**src/rtl/redtin_pkg.sv**
```systemverilog
`default_nettype none
// ============================================================================
//  Module   : redtin_pkg
//  Brief    : Shared FSM encodings, sync byte default and width helpers for
//             the Red Tin dump reader.
//  Revision : 1.0  initial release
// ============================================================================
package redtin_pkg;

    typedef enum logic [2:0] {
        S_IDLE  = 3'd0,
        S_WAIT  = 3'd1,
        S_HDR   = 3'd2,
        S_FETCH = 3'd3,
        S_LAT   = 3'd4,
        S_SEND  = 3'd5,
        S_REARM = 3'd6,
        S_DRAIN = 3'd7
    } state_t;

    localparam logic [7:0] c_SYNC_BYTE = 8'hA5;

    function automatic int clog2(input int value);
        int r;
        r = 0;
        for (int v = value - 1; v > 0; v = v >> 1) r++;
        return r;
    endfunction

    // Counters need at least one bit even when only one value is possible.
    function automatic int cnt_width(input int n);
        return (clog2(n) < 1) ? 1 : clog2(n);
    endfunction

endpackage
`default_nettype wire

```
**src/rtl/redtin_byte_serializer.sv**
```systemverilog
`default_nettype none
// ============================================================================
//  Module   : redtin_byte_serializer
//  Brief    : Loads a word and emits it MSB byte first on a valid/ready
//             stream; load_last selects how many bytes are sent.
//  Revision : 1.0  initial release
// ============================================================================
module redtin_byte_serializer
    import redtin_pkg::*;
#(
    parameter int DATA_WIDTH = 128,
    parameter int BCW        = cnt_width(DATA_WIDTH / 8)
) (
    input  logic                  clk,
    input  logic                  rst_n,
    input  logic                  load,
    input  logic [DATA_WIDTH-1:0] load_data,
    input  logic [BCW-1:0]        load_last,
    input  logic                  stop,
    input  logic                  tx_ready,
    output logic [7:0]            tx_data,
    output logic                  tx_valid,
    output logic                  xfer,
    output logic                  last_byte_done
);

    logic [DATA_WIDTH-1:0] r_shreg;
    logic [BCW-1:0]        r_byte_cnt;
    logic [BCW-1:0]        r_last;
    logic                  r_valid;

    assign tx_data        = r_shreg[DATA_WIDTH-1 -: 8];
    assign tx_valid       = r_valid;
    assign xfer           = r_valid & tx_ready;
    assign last_byte_done = xfer & (r_byte_cnt == r_last);

    // stop lets the current byte finish, then holds valid low
    always_ff @(posedge clk or negedge rst_n) begin
        if (!rst_n) begin
            r_shreg    <= '0;
            r_byte_cnt <= '0;
            r_last     <= '0;
            r_valid    <= 1'b0;
        end else if (load) begin
            r_shreg    <= load_data;
            r_byte_cnt <= '0;
            r_last     <= load_last;
            r_valid    <= 1'b1;
        end else if (xfer) begin
            r_shreg    <= r_shreg << 8;
            r_byte_cnt <= r_byte_cnt + 1'b1;
            if (stop || (r_byte_cnt == r_last)) r_valid <= 1'b0;
        end
    end

endmodule
`default_nettype wire

```
**src/rtl/redtin_dump_reader.sv**
```systemverilog
`default_nettype none
// ============================================================================
//  Module   : redtin_dump_reader
//  Brief    : Arms on start, waits for capture done, streams a sync byte and
//             every capture word MSB first, then pulses la_reset.
//  Revision : 1.0  initial release
// ============================================================================
module redtin_dump_reader
    import redtin_pkg::*;
#(
    parameter int         DATA_WIDTH   = 128,
    parameter int         ADDR_WIDTH   = 9,
    parameter int         READ_LATENCY = 2,
    parameter logic [7:0] SYNC_BYTE    = c_SYNC_BYTE
) (
    input  logic                  clk,
    input  logic                  reset_n,
    input  logic                  start,
    output logic                  busy,
    input  logic                  la_done,
    output logic [ADDR_WIDTH-1:0] la_read_addr,
    input  logic [DATA_WIDTH-1:0] la_read_data,
    output logic                  la_reset,
    output logic [7:0]            tx_data,
    output logic                  tx_valid,
    input  logic                  tx_ready
);

    localparam int c_BYTES = DATA_WIDTH / 8;
    localparam int c_BCW   = cnt_width(c_BYTES);
    localparam int c_LCW   = cnt_width(READ_LATENCY + 1);
    localparam logic [c_BCW-1:0] c_LAST_BYTE = c_BCW'(c_BYTES - 1);

    logic [1:0]            r_rst_sync;
    logic                  w_rst_n;
    state_t                r_state;
    state_t                w_next;
    logic [ADDR_WIDTH-1:0] r_word;
    logic [ADDR_WIDTH-1:0] r_addr;
    logic [c_LCW-1:0]      r_lat;
    logic                  w_load;
    logic [DATA_WIDTH-1:0] w_load_data;
    logic [c_BCW-1:0]      w_load_last;
    logic                  w_stop;
    logic                  w_abort;
    logic                  w_xfer;
    logic                  w_last_done;

    // Asynchronous assert, synchronous release
    always_ff @(posedge clk or negedge reset_n) begin
        if (!reset_n) r_rst_sync <= 2'b00;
        else          r_rst_sync <= {r_rst_sync[0], 1'b1};
    end
    assign w_rst_n = r_rst_sync[1];

    assign la_read_addr = r_addr;

    redtin_byte_serializer #(
        .DATA_WIDTH (DATA_WIDTH),
        .BCW        (c_BCW)
    ) u_ser (
        .clk            (clk),
        .rst_n          (w_rst_n),
        .load           (w_load),
        .load_data      (w_load_data),
        .load_last      (w_load_last),
        .stop           (w_stop),
        .tx_ready       (tx_ready),
        .tx_data        (tx_data),
        .tx_valid       (tx_valid),
        .xfer           (w_xfer),
        .last_byte_done (w_last_done)
    );

    always_comb begin
        w_next      = r_state;
        w_load      = 1'b0;
        w_load_data = '0;
        w_load_last = '0;
        w_stop      = 1'b0;
        w_abort     = !la_done && (r_state inside {S_HDR, S_FETCH, S_LAT, S_SEND});
        busy        = (r_state != S_IDLE);
        la_reset    = (r_state == S_REARM);
        case (r_state)
            S_IDLE:  if (start) w_next = S_WAIT;
            S_WAIT: begin
                if (la_done) begin
                    w_load      = 1'b1;
                    w_load_data = {SYNC_BYTE, {(DATA_WIDTH-8){1'b0}}};
                    w_next      = S_HDR;
                end
            end
            S_HDR, S_SEND: begin
                // A byte already on the wire is allowed to complete before IDLE
                if (w_abort) begin
                    w_stop = 1'b1;
                    w_next = (tx_valid && !tx_ready) ? S_DRAIN : S_IDLE;
                end else if (w_last_done) begin
                    if (r_state == S_HDR)   w_next = S_FETCH;
                    else if (&r_word)       w_next = S_REARM;
                    else                    w_next = S_FETCH;
                end
            end
            S_FETCH: w_next = w_abort ? S_IDLE : S_LAT;
            S_LAT: begin
                if (w_abort) begin
                    w_next = S_IDLE;
                end else if (r_lat == '0) begin
                    w_load      = 1'b1;
                    w_load_data = la_read_data;
                    w_load_last = c_LAST_BYTE;
                    w_next      = S_SEND;
                end
            end
            S_REARM: w_next = S_IDLE;
            S_DRAIN: begin
                w_stop = 1'b1;
                if (!tx_valid || w_xfer) w_next = S_IDLE;
            end
            default: w_next = S_IDLE;
        endcase
    end

    always_ff @(posedge clk or negedge w_rst_n) begin
        if (!w_rst_n) begin
            r_state <= S_IDLE;
            r_word  <= '0;
            r_addr  <= '0;
            r_lat   <= '0;
        end else begin
            r_state <= w_next;
            if (r_state == S_HDR)
                r_word <= '0;
            else if (r_state == S_SEND && w_next == S_FETCH)
                r_word <= r_word + 1'b1;
            if (r_state == S_FETCH) begin
                r_addr <= r_word;
                r_lat  <= c_LCW'(READ_LATENCY);
            end else if (r_state == S_LAT && r_lat != '0) begin
                r_lat  <= r_lat - 1'b1;
            end
        end
    end

endmodule
`default_nettype wire
```
**config.mk**
```make
export PLATFORM = asap7
export DESIGN_NAME = redtin_dump_reader
export DESIGN_NICKNAME = d
export VERILOG_FILES = /design/src/rtl/redtin_pkg.sv /design/src/rtl/redtin_byte_serializer.sv /design/src/rtl/redtin_dump_reader.sv
export SDC_FILE = /design/constraint.sdc
export NUM_CORES = 1
export LEC_CHECK = 0
export BUFFER_PORTS_ARGS = -buffer_cell BUFx3_ASAP7_75t_R
export CAP_MARGIN = 10
export CORE_UTILIZATION = 38
export CORNER = BC
export CTS_BUF_LIST = BUFx4_ASAP7_75t_R BUFx8_ASAP7_75t_R
export DETAILED_ROUTE_END_ITERATION = 8
export GPL_TIMING_DRIVEN = 0
export SYNTH_ARGS = -nofsm -noshare
export SYNTH_HDL_FRONTEND = slang
export SYNTH_SLANG_ARGS = --single-unit
```
**constraint.sdc**
```tcl
# times in ps, capacitances in fF
create_clock -name clk -period 710 [get_ports clk]
set_input_delay 35.5 -clock clk [delete_from_list [all_inputs] [get_ports clk]]
set_output_delay 35.5 -clock clk [all_outputs]
set_load 2 [all_outputs]
```
==> run summary, run 1 <==
The flow ran to the end, and the final reports show no timing, DRC or antenna violations. Walking the worst path, the cells encountered are OR5x1 > OR3x2 > OR4x1 > AOI221x1 > OA21x2 > AO221x2. At the end of routability-driven placement, the weighted congestion stood at 0.569. Tracing the worst setup path back leads to its startpoint at r_word[2]$_DFFE_PN0P_. The worst path setup slack after routing was 435 ps; the post-placement cell count was 1351.

In this run the power spent charging and discharging nets is 661 uW. The top cell types in the final layout, fill and taps aside, are BUFx2_ASAP7_75t_R (339), NAND2x1_ASAP7_75t_R (252), TIEHIx1_ASAP7_75t_R (160). The share of cells above drive strength 1 is 0.384, and the worst-case reg-to-reg path depth is 6. The setup check on the worst reg-to-reg path leaves a slack of 435 ps.

The area growth from synthesis to final layout is 37.8%, and the number of buffers added on ports is 151. The ratio of routed vias to standard cells was 6.45. The tree is rooted in a BUFx4_ASAP7_75t_R. The average instance area after synthesis was 0.140 um2; the final setup TNS was 0 ps. Entering global routing, the biggest net connects 58 pins. For the combined area of all synthesized cells, the log shows 127 um2. The die covers 410 um2. The path class of the tightest hold or removal check is primary input to flip-flop. The power density of the placed cells is 10400 nW/um2. Hold repair after CTS inserted 257 buffers.

The tools report the endpoint of the most critical register-to-register path as r_word[1]$_DFFE_PN0P_. The final layout contains 1626 nets. The count of nets left with antenna violations once routing finished came out at 0.

For the clock power share, the log shows 0.148. Final routed wire length divided by cell count: 1.91 um. The tools report the destination of the worst hold path as u_ser.r_shreg[26]$_DFFE_PN0P_. Setup violations remaining at the end of the flow were counted as 0.

The total congestion overflow came out at 0. The first routing iteration left 202 violations. The final count of hold timing violations is 0. The worst register-to-register path begins at r_word[2]$_DFFE_PN0P_. The global router's overall resource usage came out at 0.0944. The clock skew is 4.74 ps, and the clock latency on the worst-skew pair is 61 ps. After layout, the minimum clock period comes to 275 ps. The first global-routing pass estimated 4940 um of wire. By startpoint and endpoint, the worst setup path is classified as flip-flop to flip-flop. Of all nets on the critical path, the largest fanout is 6. On the critical path the largest part of the delay comes from simple AND/OR/NAND/NOR gates. The largest stage delay on the critical path was 54 ps.

Before CTS, the worst setup slack after placement is 438 ps. The clock passes through at most 2 buffers. The initial cell density of the core is 0.385, and the share of async-settable or async-resettable flops after synthesis is 1.00.

Across the VDD grid, the largest voltage drop is 2320 uV. In this run the count of I/O pins placed on the die edge is 153. At the worst endpoint, the required time is 754 ps.

The total iterations of the first detailed-routing run is 4, and the transition at the pin with the smallest max-transition slack is 124 ps. DFFASRHQNx1_ASAP7_75t_R takes more of the synthesized area than any other cell. The via count of the first global-routing pass came out at 10200. The logs give 0 for the number of post-CTS setup repair buffers and 1640 for the final non-filler cell total.

The post-synthesis sequential element count was 159. The H-tree was split into 4 levels. After legalization and detailed placement, the total HPWL measured 2230 um. Leading cell type in the layout, fill and taps excluded: BUFx2_ASAP7_75t_R. The part of the cycle the worst path needs works out to 0.387.

On the critical path, the stage with the largest delay is an instance of DFFASRHQNx1_ASAP7_75t_R. The count of cells along the worst hold path is 4, and the count of distinct cell types in the synthesized netlist is 40. Cell internal power was estimated by the tool at 1160 uW. Setup repair after global routing left no endpoint under its margin.

The floorplan has 67 rows. TritonCTS built the clock tree. The post-cts sizing count is 0. In the post-synthesis netlist, the biggest area contributors are DFFASRHQNx1_ASAP7_75t_R (48%), NAND2x1_ASAP7_75t_R (17%), AND4x1_ASAP7_75t_R (9.3%).

For the arrival time of data at the critical path endpoint, the log shows 319 ps. In the synthesized netlist the dominant register cell turns out to be DFFASRHQNx1_ASAP7_75t_R. Sum of routed wire length over all layers: 3130 um. For the worst relative slew slack, the log shows 0.612.

The worst hold path begins at la_read_data[26]. Die span in y: 20.3 um. Worst path buffer plus inverter count: 0. Clock tree synthesis inserted a total of 17 buffers.

Proportion of netlist area held by the largest area contributor: 0.476. The switching share of total power came out at 0.362. The number of warning messages in the yosys log was 1; the detailed-route via count was 10600.

Clock tree synthesis found a total of 159 sinks. The sequential-to-total area share from yosys stat is 0.476, and the core area is 329 um2. The maximum achievable frequency was 3640 MHz; the number of diodes was 0. The worst setup path is captured at a flip-flop.

The run gives 0 as the remaining design rule violation count. The number of max-cap violations was 0. Kind of launch point of the worst setup path: a flip-flop. For the final core utilization, the log shows 0.530. The sequential share of power is 0.366, and the overall power after layout is 1820 uW.

The part of the total power dissipated in combinational logic is 0.486. Synthesis produced a netlist whose cell count is 905. The horizontal die dimension was 20.3 um.

In this run the static leakage power is 0.0948 uW. The clock-pin slew of the registers on the worst-case setup and hold paths was 15 ps; the final count of pins violating max slew was 0.
worst reg2reg max path, stage delays in order, from the launching register on:
cell and delay (ps):
DFFASRHQNx1_ASAP7_75t_R 54, OR5x1_ASAP7_75t_R 48, OR3x2_ASAP7_75t_R 34, OR4x1_ASAP7_75t_R 34, AOI221x1_ASAP7_75t_R 32, OA21x2_ASAP7_75t_R 32, AO221x2_ASAP7_75t_R 26
state kept, by name, summed over array words and instances, names as in the netlist, 2 cells and up:
name and cells:
u_ser.r_byte_cnt 4, r_lat 2, r_state 3, la_read_addr 9, u_ser.r_shreg 128, r_rst_sync 2
r_word 9
routing by layer:
layer	routed length (um)	share of wire	up-vias	GRT usage
M5	95	0.030	0	0.0224
M2	1190	0.38	5788	0.214
M3	1580	0.51	572	0.197
M7	0	0	-	0
M1	-	-	4112	-
M6	0	0	0	0
M4	252	0.081	98	0.0262
metrics by stage:
stage                     instance area (um2)  hold WS, ps
final                                     175         8.21
after global routing                      175         4.53
after CTS                                 175         4.87
after detailed placement                  151         27.9
after global placement                    151         27.8
after floorplan                           134         18.6
synthesized netlist by cell type, types with 2 or more instances:
cell and count:
AOI211x1_ASAP7_75t_R 2, AOI221x1_ASAP7_75t_R 2, OA21x2_ASAP7_75t_R 16, BUFx3_ASAP7_75t_R 3, OA211x2_ASAP7_75t_R 6, AND2x2_ASAP7_75t_R 6
AND3x1_ASAP7_75t_R 16, OA31x2_ASAP7_75t_R 2, AO221x2_ASAP7_75t_R 2, AND4x1_ASAP7_75t_R 116, AND4x2_ASAP7_75t_R 3, OR3x1_ASAP7_75t_R 4
INVx1_ASAP7_75t_R 52, OR5x1_ASAP7_75t_R 4, AO21x1_ASAP7_75t_R 133, AND5x1_ASAP7_75t_R 2, AO32x1_ASAP7_75t_R 8, OAI21x1_ASAP7_75t_R 2
BUFx2_ASAP7_75t_R 82, OR2x2_ASAP7_75t_R 2, OAI22x1_ASAP7_75t_R 2, AO221x1_ASAP7_75t_R 2, XNOR2x2_ASAP7_75t_R 3, DFFASRHQNx1_ASAP7_75t_R 159
NOR2x1_ASAP7_75t_R 10, NAND2x1_ASAP7_75t_R 252
final cells by class:
cell class | instances | area (um2)
plain buffers | 87 | 6.50
flip-flops and latches | 159 | 60.3
clock inverters | 9 | 0.714
inverters | 52 | 2.30
tie cells | 160 | 7.00
well taps | 134 | 3.91
fillers | 1830 | 155
repair buffers | 410 | 32.6
clock buffers | 23 | 3.73
multi-input cells | 606 | 57.6
power groups by stage:
stage,registers [uW],logic (uW),clock network (uW)
4_1_cts,668,887,274
2_1_floorplan,661,729,0
3_3_place_gp,680,846,0
3_5_place_dp,675,852,0
5_1_grt,677,928,283
6_report,668,887,270
cell families (layout without fill, tap and decap cells):
kind of cell / after synthesis / in the layout / synth area share
other: 1 / 160 / 0.000345
AOI/OAI and AO/OA: 181 / 181 / 0.142
buffers and inverters: 139 / 581 / 0.0693
xor gates and xnor gates: 4 / 4 / 0.00506
DFF: 159 / 159 / 0.476
and+or+nand+nor: 421 / 421 / 0.308
how the worst max path moves through the flow:
stage                                   to  slack, ps  cells past startpoint
2_1_floorplan  la_read_addr[0]$_DFFE_PN0P_        375                      1
3_3_place_gp   la_read_addr[2]$_DFFE_PN0P_        286                      1
3_5_place_dp         r_word[1]$_DFFE_PN0P_        438                      6
4_1_cts              r_word[5]$_DFFE_PN0P_        436                      6
5_1_grt              r_word[5]$_DFFE_PN0P_        431                      6
6_report             r_word[1]$_DFFE_PN0P_        435                      6
Power figures use the tool's default switching activity.
==> run 2, diff against run 1 <==
clock period = 280 ps   (was 710 ps; I/O delays follow)
==> run summary, run 2 (synthesis results as in run 1) <==
The sum of routed wire length over all layers is 3500 um (was 3130 um). The static leakage power is 0.105 uW (was 0.0948 uW), and the M3 wire length is 1850 um (was 1580 um). The number of filler cells placed in the layout was 1709 (was 1830); the maximum achievable frequency was 3650 MHz (was 3640 MHz).

Number of diodes: 0 (unchanged). The run gives 10400 (was 10200) as the via count of the first global-routing pass. Top-level I/O count: 153 (unchanged). The worst setup path category was flip-flop to flip-flop (unchanged).

The run gives 2 (unchanged) as the largest buffer count on any clock path. Final routed wire length divided by cell count: 1.85 um (was 1.91 um). Final count of pins violating max slew: 0 (unchanged). The biggest fanout along the worst timing path works out to 7 (was 6). The tools report the post-cts sizing count as 0 (unchanged).

The final design instance area without fill is 192 um2 (was 175 um2), and the clock-pin slew of the registers on the worst-case setup and hold paths is 13 ps (was 15 ps). The run gives 11800 (was 10600) as the detailed-route via count. Commonest non-fill, non-tap cells in the layout: BUFx2_ASAP7_75t_R (590), NAND2x1_ASAP7_75t_R (252), TIEHIx1_ASAP7_75t_R (160) (was BUFx2_ASAP7_75t_R (339), NAND2x1_ASAP7_75t_R (252), TIEHIx1_ASAP7_75t_R (160)). The number of nets still failing antenna checks after routing is 0 (unchanged). Type of the tightest min-delay check: primary input to flip-flop (unchanged). Root cell of the clock tree: BUFx4_ASAP7_75t_R (unchanged). Register containing the most flip-flops in the final layout: u_ser.r_shreg (unchanged). The arrival time of data at the critical path endpoint is 318 ps (was 319 ps). For the final non-filler cell total, the log shows 1890 (was 1640).

For the final setup TNS, the log shows 0 ps (unchanged). Setup repair after global routing left no endpoint under its margin. The tools report the total congestion overflow as 0 (unchanged).

Worst ir drop on vdd: 6530 uV (was 2320 uV). Part of the cycle the worst path needs: 0.977 (was 0.387). The run finished with clean final reports. The shortest period the worst path allows was 274 ps (was 275 ps); the final count of hold timing violations was 0 (unchanged). The kind of launch point of the worst setup path was a flip-flop (unchanged).

Remaining design rule violation count: 0 (unchanged). The logs give 0 (unchanged) for the number of max-cap violations and 0 (unchanged) for the final setup violation count. The tools report the overall power after layout as 4990 uW (was 1820 uW).

The run gives 159 (unchanged) as the CTS sink count. The CTS H-tree depth is 4 (unchanged). The worst hold slack is 2.44 ps (was 8.21 ps), and the worst relative slew slack is 0.590 (was 0.612).

TritonCTS built the clock tree. The tools report the first-pass GRT wire length as 5030 um (was 4940 um). The run gives 277 um (was 252 um) as the routed length on M4. The number of buffers added on ports came out at 151 (unchanged).

The maximum number of pins on one net before global-route repair is 59 (was 58), and the estimated wirelength of the detail-placed design is 2220 um (was 2230 um). Core area: 329 um2 (unchanged). Ratio of routed vias to standard cells: 6.23 (was 6.45).

Clock latency on the worst-skew pair: 61 ps (about the same). The horizontal die dimension works out to 20.3 um (unchanged). The die area was 410 um2 (unchanged); the initial cell density of the core was 0.385 (unchanged). The global router's overall resource usage is 0.0956 (was 0.0944), and the post-placement cell count is 1351 (unchanged). The share of cells above drive strength 1 is 0.472 (was 0.384), and the TritonCTS buffer count is 17 (unchanged). Leading cell type in the layout, fill and taps excluded: BUFx2_ASAP7_75t_R (unchanged). The transition at the pin with the smallest max-transition slack was 131 ps (was 124 ps); the area growth from synthesis to final layout was 51.9% (was 37.8%). The number of core rows was 67 (unchanged); the die span in y was 20.3 um (unchanged).

The net total in the final layout was 1877 (was 1626). The total iterations of the first detailed-routing run was 4 (unchanged). For the DRC violation total after the first TritonRoute iteration, the log shows 234 (was 202). The final weighted congestion of routability-driven global placement was 0.569 (about the same); the clock skew was 4.44 ps (was 4.74 ps). The flip-flop count of the largest register, all copies and words added came out at 128 (unchanged). The length of routed wiring on M2 is 1280 um (was 1190 um), and the power density of the placed cells is 25900 nW/um2 (was 10400 nW/um2).

The endpoint required time on the critical path came out at 325 ps (was 754 ps). The type of destination of the critical path is a flip-flop (unchanged). The run gives 151 um2 (unchanged) as the post-detailed-placement cell area.
==> run 2: changes by cell type in the layout (fill, tap and decap cells not counted), sizes merged <==
cell,before,now
INV,61,64
BUF,520,767
==> run 2: layout make-up <==
type / count / area, um2 / share of cell area
flip-flops and latches: 159 / 60.3 / 0.313
repair buffers: 661 / 50.9 / 0.264
clock buffers: 19 / 3.11 / 0.0161
tie cells: 160 / 7.00 / 0.0364
plain buffers: 87 / 6.50 / 0.0338
clock inverters: 12 / 0.860 / 0.00447
multi-input cells: 606 / 57.6 / 0.299
inverters: 52 / 2.30 / 0.0120
well taps: 134 / 3.91 / 0.0203
==> run 2: per-layer routing <==
metal | global-route usage | up-vias | part of all wire
M3 | 0.204 | 658 | 0.53
M4 | 0.0257 | 102 | 0.079
M2 | 0.213 | 6410 | 0.36
M7 | 0 | - | 0
M5 | 0.0221 | 0 | 0.028
M1 | - | 4613 | -
M6 | 0 | 0 | 0
==> run 2: timing repair <==
| item | 4_1_cts | 5_1_grt |
|---|---|---|
| setup buffers | 0 | 0 |
| hold endpoints to repair | 134 | 130 |
| hold buffers | 277 | 231 |
==> run 2: report_power, final <==
group | total, uW | internal [uW] | switching [uW]
clock network | 632 | 304 | 328
registers | 1700 | 1360 | 332
logic | 2660 | 1530 | 1130
total | 4990 | 3200 | 1790
==> run 2: path summary, 6_finish.rpt <==
| check | cells past startpoint | startpoint | slack [ps] | to |
|---|---|---|---|---|
| max | 6 | r_word[0]$_DFFE_PN0P_ | 6 | r_word[5]$_DFFE_PN0P_ |
| min | 5 | la_read_data[64] | 2 | u_ser.r_shreg[64]$_DFFE_PN0P_ |
| max reg2reg | 6 | r_word[0]$_DFFE_PN0P_ | 6 | r_word[5]$_DFFE_PN0P_ |
| min reg2reg | 1 | r_rst_sync[0]$_DFF_PN0_ | 31 | r_rst_sync[1]$_DFF_PN0_ |
| max in group asynchronous | 2 | r_rst_sync[1]$_DFF_PN0_ | 123 | la_read_addr[7]$_DFFE_PN0P_ |
| min in group asynchronous | 7 | reset_n | 12 | r_rst_sync[0]$_DFF_PN0_ |
==> run 2: worst max-delay path, stage by stage, from the launching register on <==
cell and delay, ps:
DFFASRHQNx1_ASAP7_75t_R 58, OR5x1_ASAP7_75t_R 46, OR3x2_ASAP7_75t_R 33, OR4x1_ASAP7_75t_R 33
AOI221x1_ASAP7_75t_R 31, OA21x2_ASAP7_75t_R 31, AO221x2_ASAP7_75t_R 25
==> run 2: metrics by stage <==
step | util | setup WS (ps)
final | 0.585 | 6.39
after global routing | 0.585 | 0.934
after CTS | 0.533 | 6.50
after detailed placement | 0.460 | 9.63
after global placement | 0.458 | 11.2
after floorplan | - | 26.3
==> run 3, diff against run 2 <==
clock period = 321 ps   (was 280 ps; I/O delays follow)
==> run summary, run 3 (synthesis results as in run 1) <==
The TritonCTS buffer count is 17 (unchanged), and the worst ir drop on vdd is 5710 uV (was 6530 uV). The kind of launch point of the worst setup path is a flip-flop (unchanged). Setup repair after global routing left no endpoint under its margin. The final weighted congestion of routability-driven global placement is 0.569 (unchanged).

The maximum achievable frequency was 3520 MHz (was 3650 MHz). The initial cell density of the core is 0.385 (unchanged). The ratio of routed vias to standard cells is 6.24 (was 6.23). The shortest period the worst path allows is 284 ps (was 274 ps). The leading cell type in the layout, fill and taps excluded was BUFx2_ASAP7_75t_R (unchanged). For the DRC violation total after the first TritonRoute iteration, the log shows 263 (was 234).

The sequential share of power came out at 0.335 (was 0.340). For the number of diodes, the log shows 0 (unchanged). Largest buffer count on any clock path: 2 (unchanged). The final routed wire length divided by cell count works out to 1.84 um (was 1.85 um).

The run finished with clean final reports. The CTS H-tree depth was 4 (unchanged); the core area was 329 um2 (unchanged). Final count of pins violating max slew: 0 (unchanged). The root cell of the clock tree was BUFx4_ASAP7_75t_R (unchanged).

The horizontal die dimension is 20.3 um (unchanged), and the number of buffers added on ports is 151 (unchanged). The clock skew was 4.00 ps (was 4.44 ps); the final setup violation count was 0 (unchanged). TritonCTS built the clock tree.

The worst-case register-to-register setup slack was 37 ps (was 6 ps); the part of the cycle the worst path needs was 0.884 (was 0.977). The tools report the clock power share as 0.125 (was 0.127). The flip-flop count of the largest register, all copies and words added was 128 (unchanged). The share of cells above drive strength 1 is 0.446 (was 0.472), and the transition at the pin with the smallest max-transition slack is 143 ps (was 131 ps).

The switching share of total power was 0.355 (was 0.358). The logs give 410 um2 (unchanged) for the die area and 37.2 ps (was 6.39 ps) for the worst path setup slack after routing. The worst slack at placement was 50.6 ps (was 9.63 ps). The register containing the most flip-flops in the final layout was u_ser.r_shreg (unchanged). The run gives 0 (unchanged) as the final count of hold timing violations. For the static leakage power, the log shows 0.102 uW (was 0.105 uW).

Commonest non-fill, non-tap cells in the layout: BUFx2_ASAP7_75t_R (508), NAND2x1_ASAP7_75t_R (252), TIEHIx1_ASAP7_75t_R (160) (was BUFx2_ASAP7_75t_R (590), NAND2x1_ASAP7_75t_R (252), TIEHIx1_ASAP7_75t_R (160)). The top-level I/O count is 153 (unchanged), and the remaining design rule violation count is 0 (unchanged). The worst-case reg-to-reg path depth is 11 (was 6), and the die span in y is 20.3 um (unchanged). Internal power: 2850 uW (was 3200 uW). The number of max-cap violations was 0 (unchanged).

The tools report the startpoint of the most critical register-to-register path as r_state[2]$_DFF_PN0_ (was r_word[0]$_DFFE_PN0P_). The run gives 60 ps (was 61 ps) as the clock latency on the worst-skew pair. Type of destination of the critical path: a flip-flop (unchanged). The number of post-CTS setup repair buffers was 0 (unchanged); the part of the total power dissipated in combinational logic was 0.540 (was 0.533). The biggest fanout along the worst timing path came out at 10 (was 7). The maximum number of pins on one net before global-route repair is 59 (unchanged), and the detailed-route via count is 11300 (was 11800).

The tools report the via count of the first global-routing pass as 10400 (about the same). The clock-pin slew of the registers on the worst-case setup and hold paths is 14 ps (was 13 ps). The endpoint of the most critical register-to-register path was u_ser.r_shreg[48]$_DFFE_PN0P_ (was r_word[5]$_DFFE_PN0P_).

The tools report the start point of the critical path as r_state[2]$_DFF_PN0_ (was r_word[0]$_DFFE_PN0P_). The net total in the final layout came out at 1795 (was 1877). The logs give 3320 um (was 3500 um) for the sum of routed wire length over all layers and 0 ps (unchanged) for the final setup TNS.

The worst relative slew slack is 0.553 (was 0.590). Global router's overall resource usage: 0.0957 (was 0.0956). The estimated wirelength of the detail-placed design was 2220 um (unchanged). The tools report the total congestion overflow as 0 (unchanged). The power density of the placed cells came out at 23700 nW/um2 (was 25900 nW/um2). The area growth from synthesis to final layout was 47.2% (was 51.9%); the reported net switching power was 1570 uW (was 1790 uW). The arrival time of data at the critical path endpoint was 330 ps (was 318 ps). The tools report the timing endpoint of the critical path as u_ser.r_shreg[48]$_DFFE_PN0P_ (was r_word[5]$_DFFE_PN0P_).

For the number of nets still failing antenna checks after routing, the log shows 0 (unchanged). The logs give 367 ps (was 325 ps) for the endpoint required time on the critical path and 159 (unchanged) for the CTS sink count. The tools report the total iterations of the first detailed-routing run as 4 (unchanged). Number of core rows: 67 (unchanged). The type of the tightest min-delay check was primary input to flip-flop (unchanged). The worst setup path category was flip-flop to flip-flop (unchanged).

The first-pass GRT wire length is 5020 um (was 5030 um).
-- run 3: cell types whose count changed in the layout (fill, tap and decap cells not counted) --
cell | previous run | this run
BUFx2_ASAP7_75t_R | 590 | 508
-- run 3: per-stage QoR --
step / hold slack [ps] / total power [uW] / instances / instance area, um2 / util
2_1_floorplan: -0.853 / 3070 / 1064 / 134 / -
3_3_place_gp: 8.34 / 3370 / 1349 / 151 / 0.458
3_5_place_dp: 8.50 / 3380 / 1351 / 151 / 0.460
4_1_cts: -35.0 / 4260 / 1661 / 176 / 0.534
5_1_grt: -0.0287 / 4570 / 1808 / 186 / 0.566
6_report: 2.99 / 4420 / 1808 / 186 / 0.566
-- run 3: worst min-delay path by stage --
stage | slack [ps] | endpoint | from | cells past startpoint
after floorplan | -0.9 | r_rst_sync[0]$_DFF_PN0_ | reset_n | 0
after global placement | 8 | r_rst_sync[1]$_DFF_PN0_ | reset_n | 1
final | 3 | u_ser.r_shreg[110]$_DFFE_PN0P_ | la_read_data[110] | 5
after CTS | -35 | u_ser.r_shreg[15]$_DFFE_PN0P_ | la_read_data[15] | 2
after global routing | -0.03 | u_ser.r_shreg[84]$_DFFE_PN0P_ | la_read_data[84] | 5
after detailed placement | 9 | r_rst_sync[1]$_DFF_PN0_ | reset_n | 1
-- run 3: worst max-delay path, stage by stage, from the launching register on --
cell and delay, ps:
DFFASRHQNx1_ASAP7_75t_R 40, BUFx3_ASAP7_75t_R 22, INVx1_ASAP7_75t_R 21, AND2x2_ASAP7_75t_R 23, INVx1_ASAP7_75t_R 10, OR3x1_ASAP7_75t_R 13
BUFx2_ASAP7_75t_R 26, BUFx2_ASAP7_75t_R 31, BUFx2_ASAP7_75t_R 28, AND4x1_ASAP7_75t_R 26, AO21x1_ASAP7_75t_R 13, BUFx2_ASAP7_75t_R 13
-- run 3: what timing repair did --
| action | in CTS | in global routing |
|---|---|---|
| setup endpoints to repair | 0 | 0 |
| hold buffers | 279 | 147 |
| resized for setup | 0 | 0 |
| endpoints found under the hold margin | 134 | 76 |
-- run 3: per-layer routing --
| metal | global-route usage | vias to the layer above | wire (um) |
|---|---|---|---|
| M4 | 0.0258 | 92 | 261 |
| M1 | - | 4449 | - |
| M6 | 0 | 0 | 0 |
| M3 | 0.204 | 560 | 1730 |
| M7 | 0 | - | 0 |
| M5 | 0.0221 | 0 | 95 |
| M2 | 0.213 | 6188 | 1240 |
-- run 3: layout make-up --
class / count / area, um2
Buffer: 87 / 6.50
Clock buffer: 19 / 3.11
Clock inverter: 12 / 0.860
Fill cell: 1772 / 143
Inverter: 52 / 2.30
Multi-Input combinational cell: 606 / 57.6
Sequential cell: 159 / 60.3
Tap cell: 134 / 3.91
Tie cell: 160 / 7.00
Timing Repair Buffer: 579 / 44.9
-- run 3: power by group through the flow --
stage	Clock, uW	Combinational (uW)	Sequential, uW
after global placement	0	1870	1500
after floorplan	0	1610	1460
after CTS	558	2220	1480
final	551	2390	1480
after global routing	580	2490	1500
after detailed placement	0	1880	1490
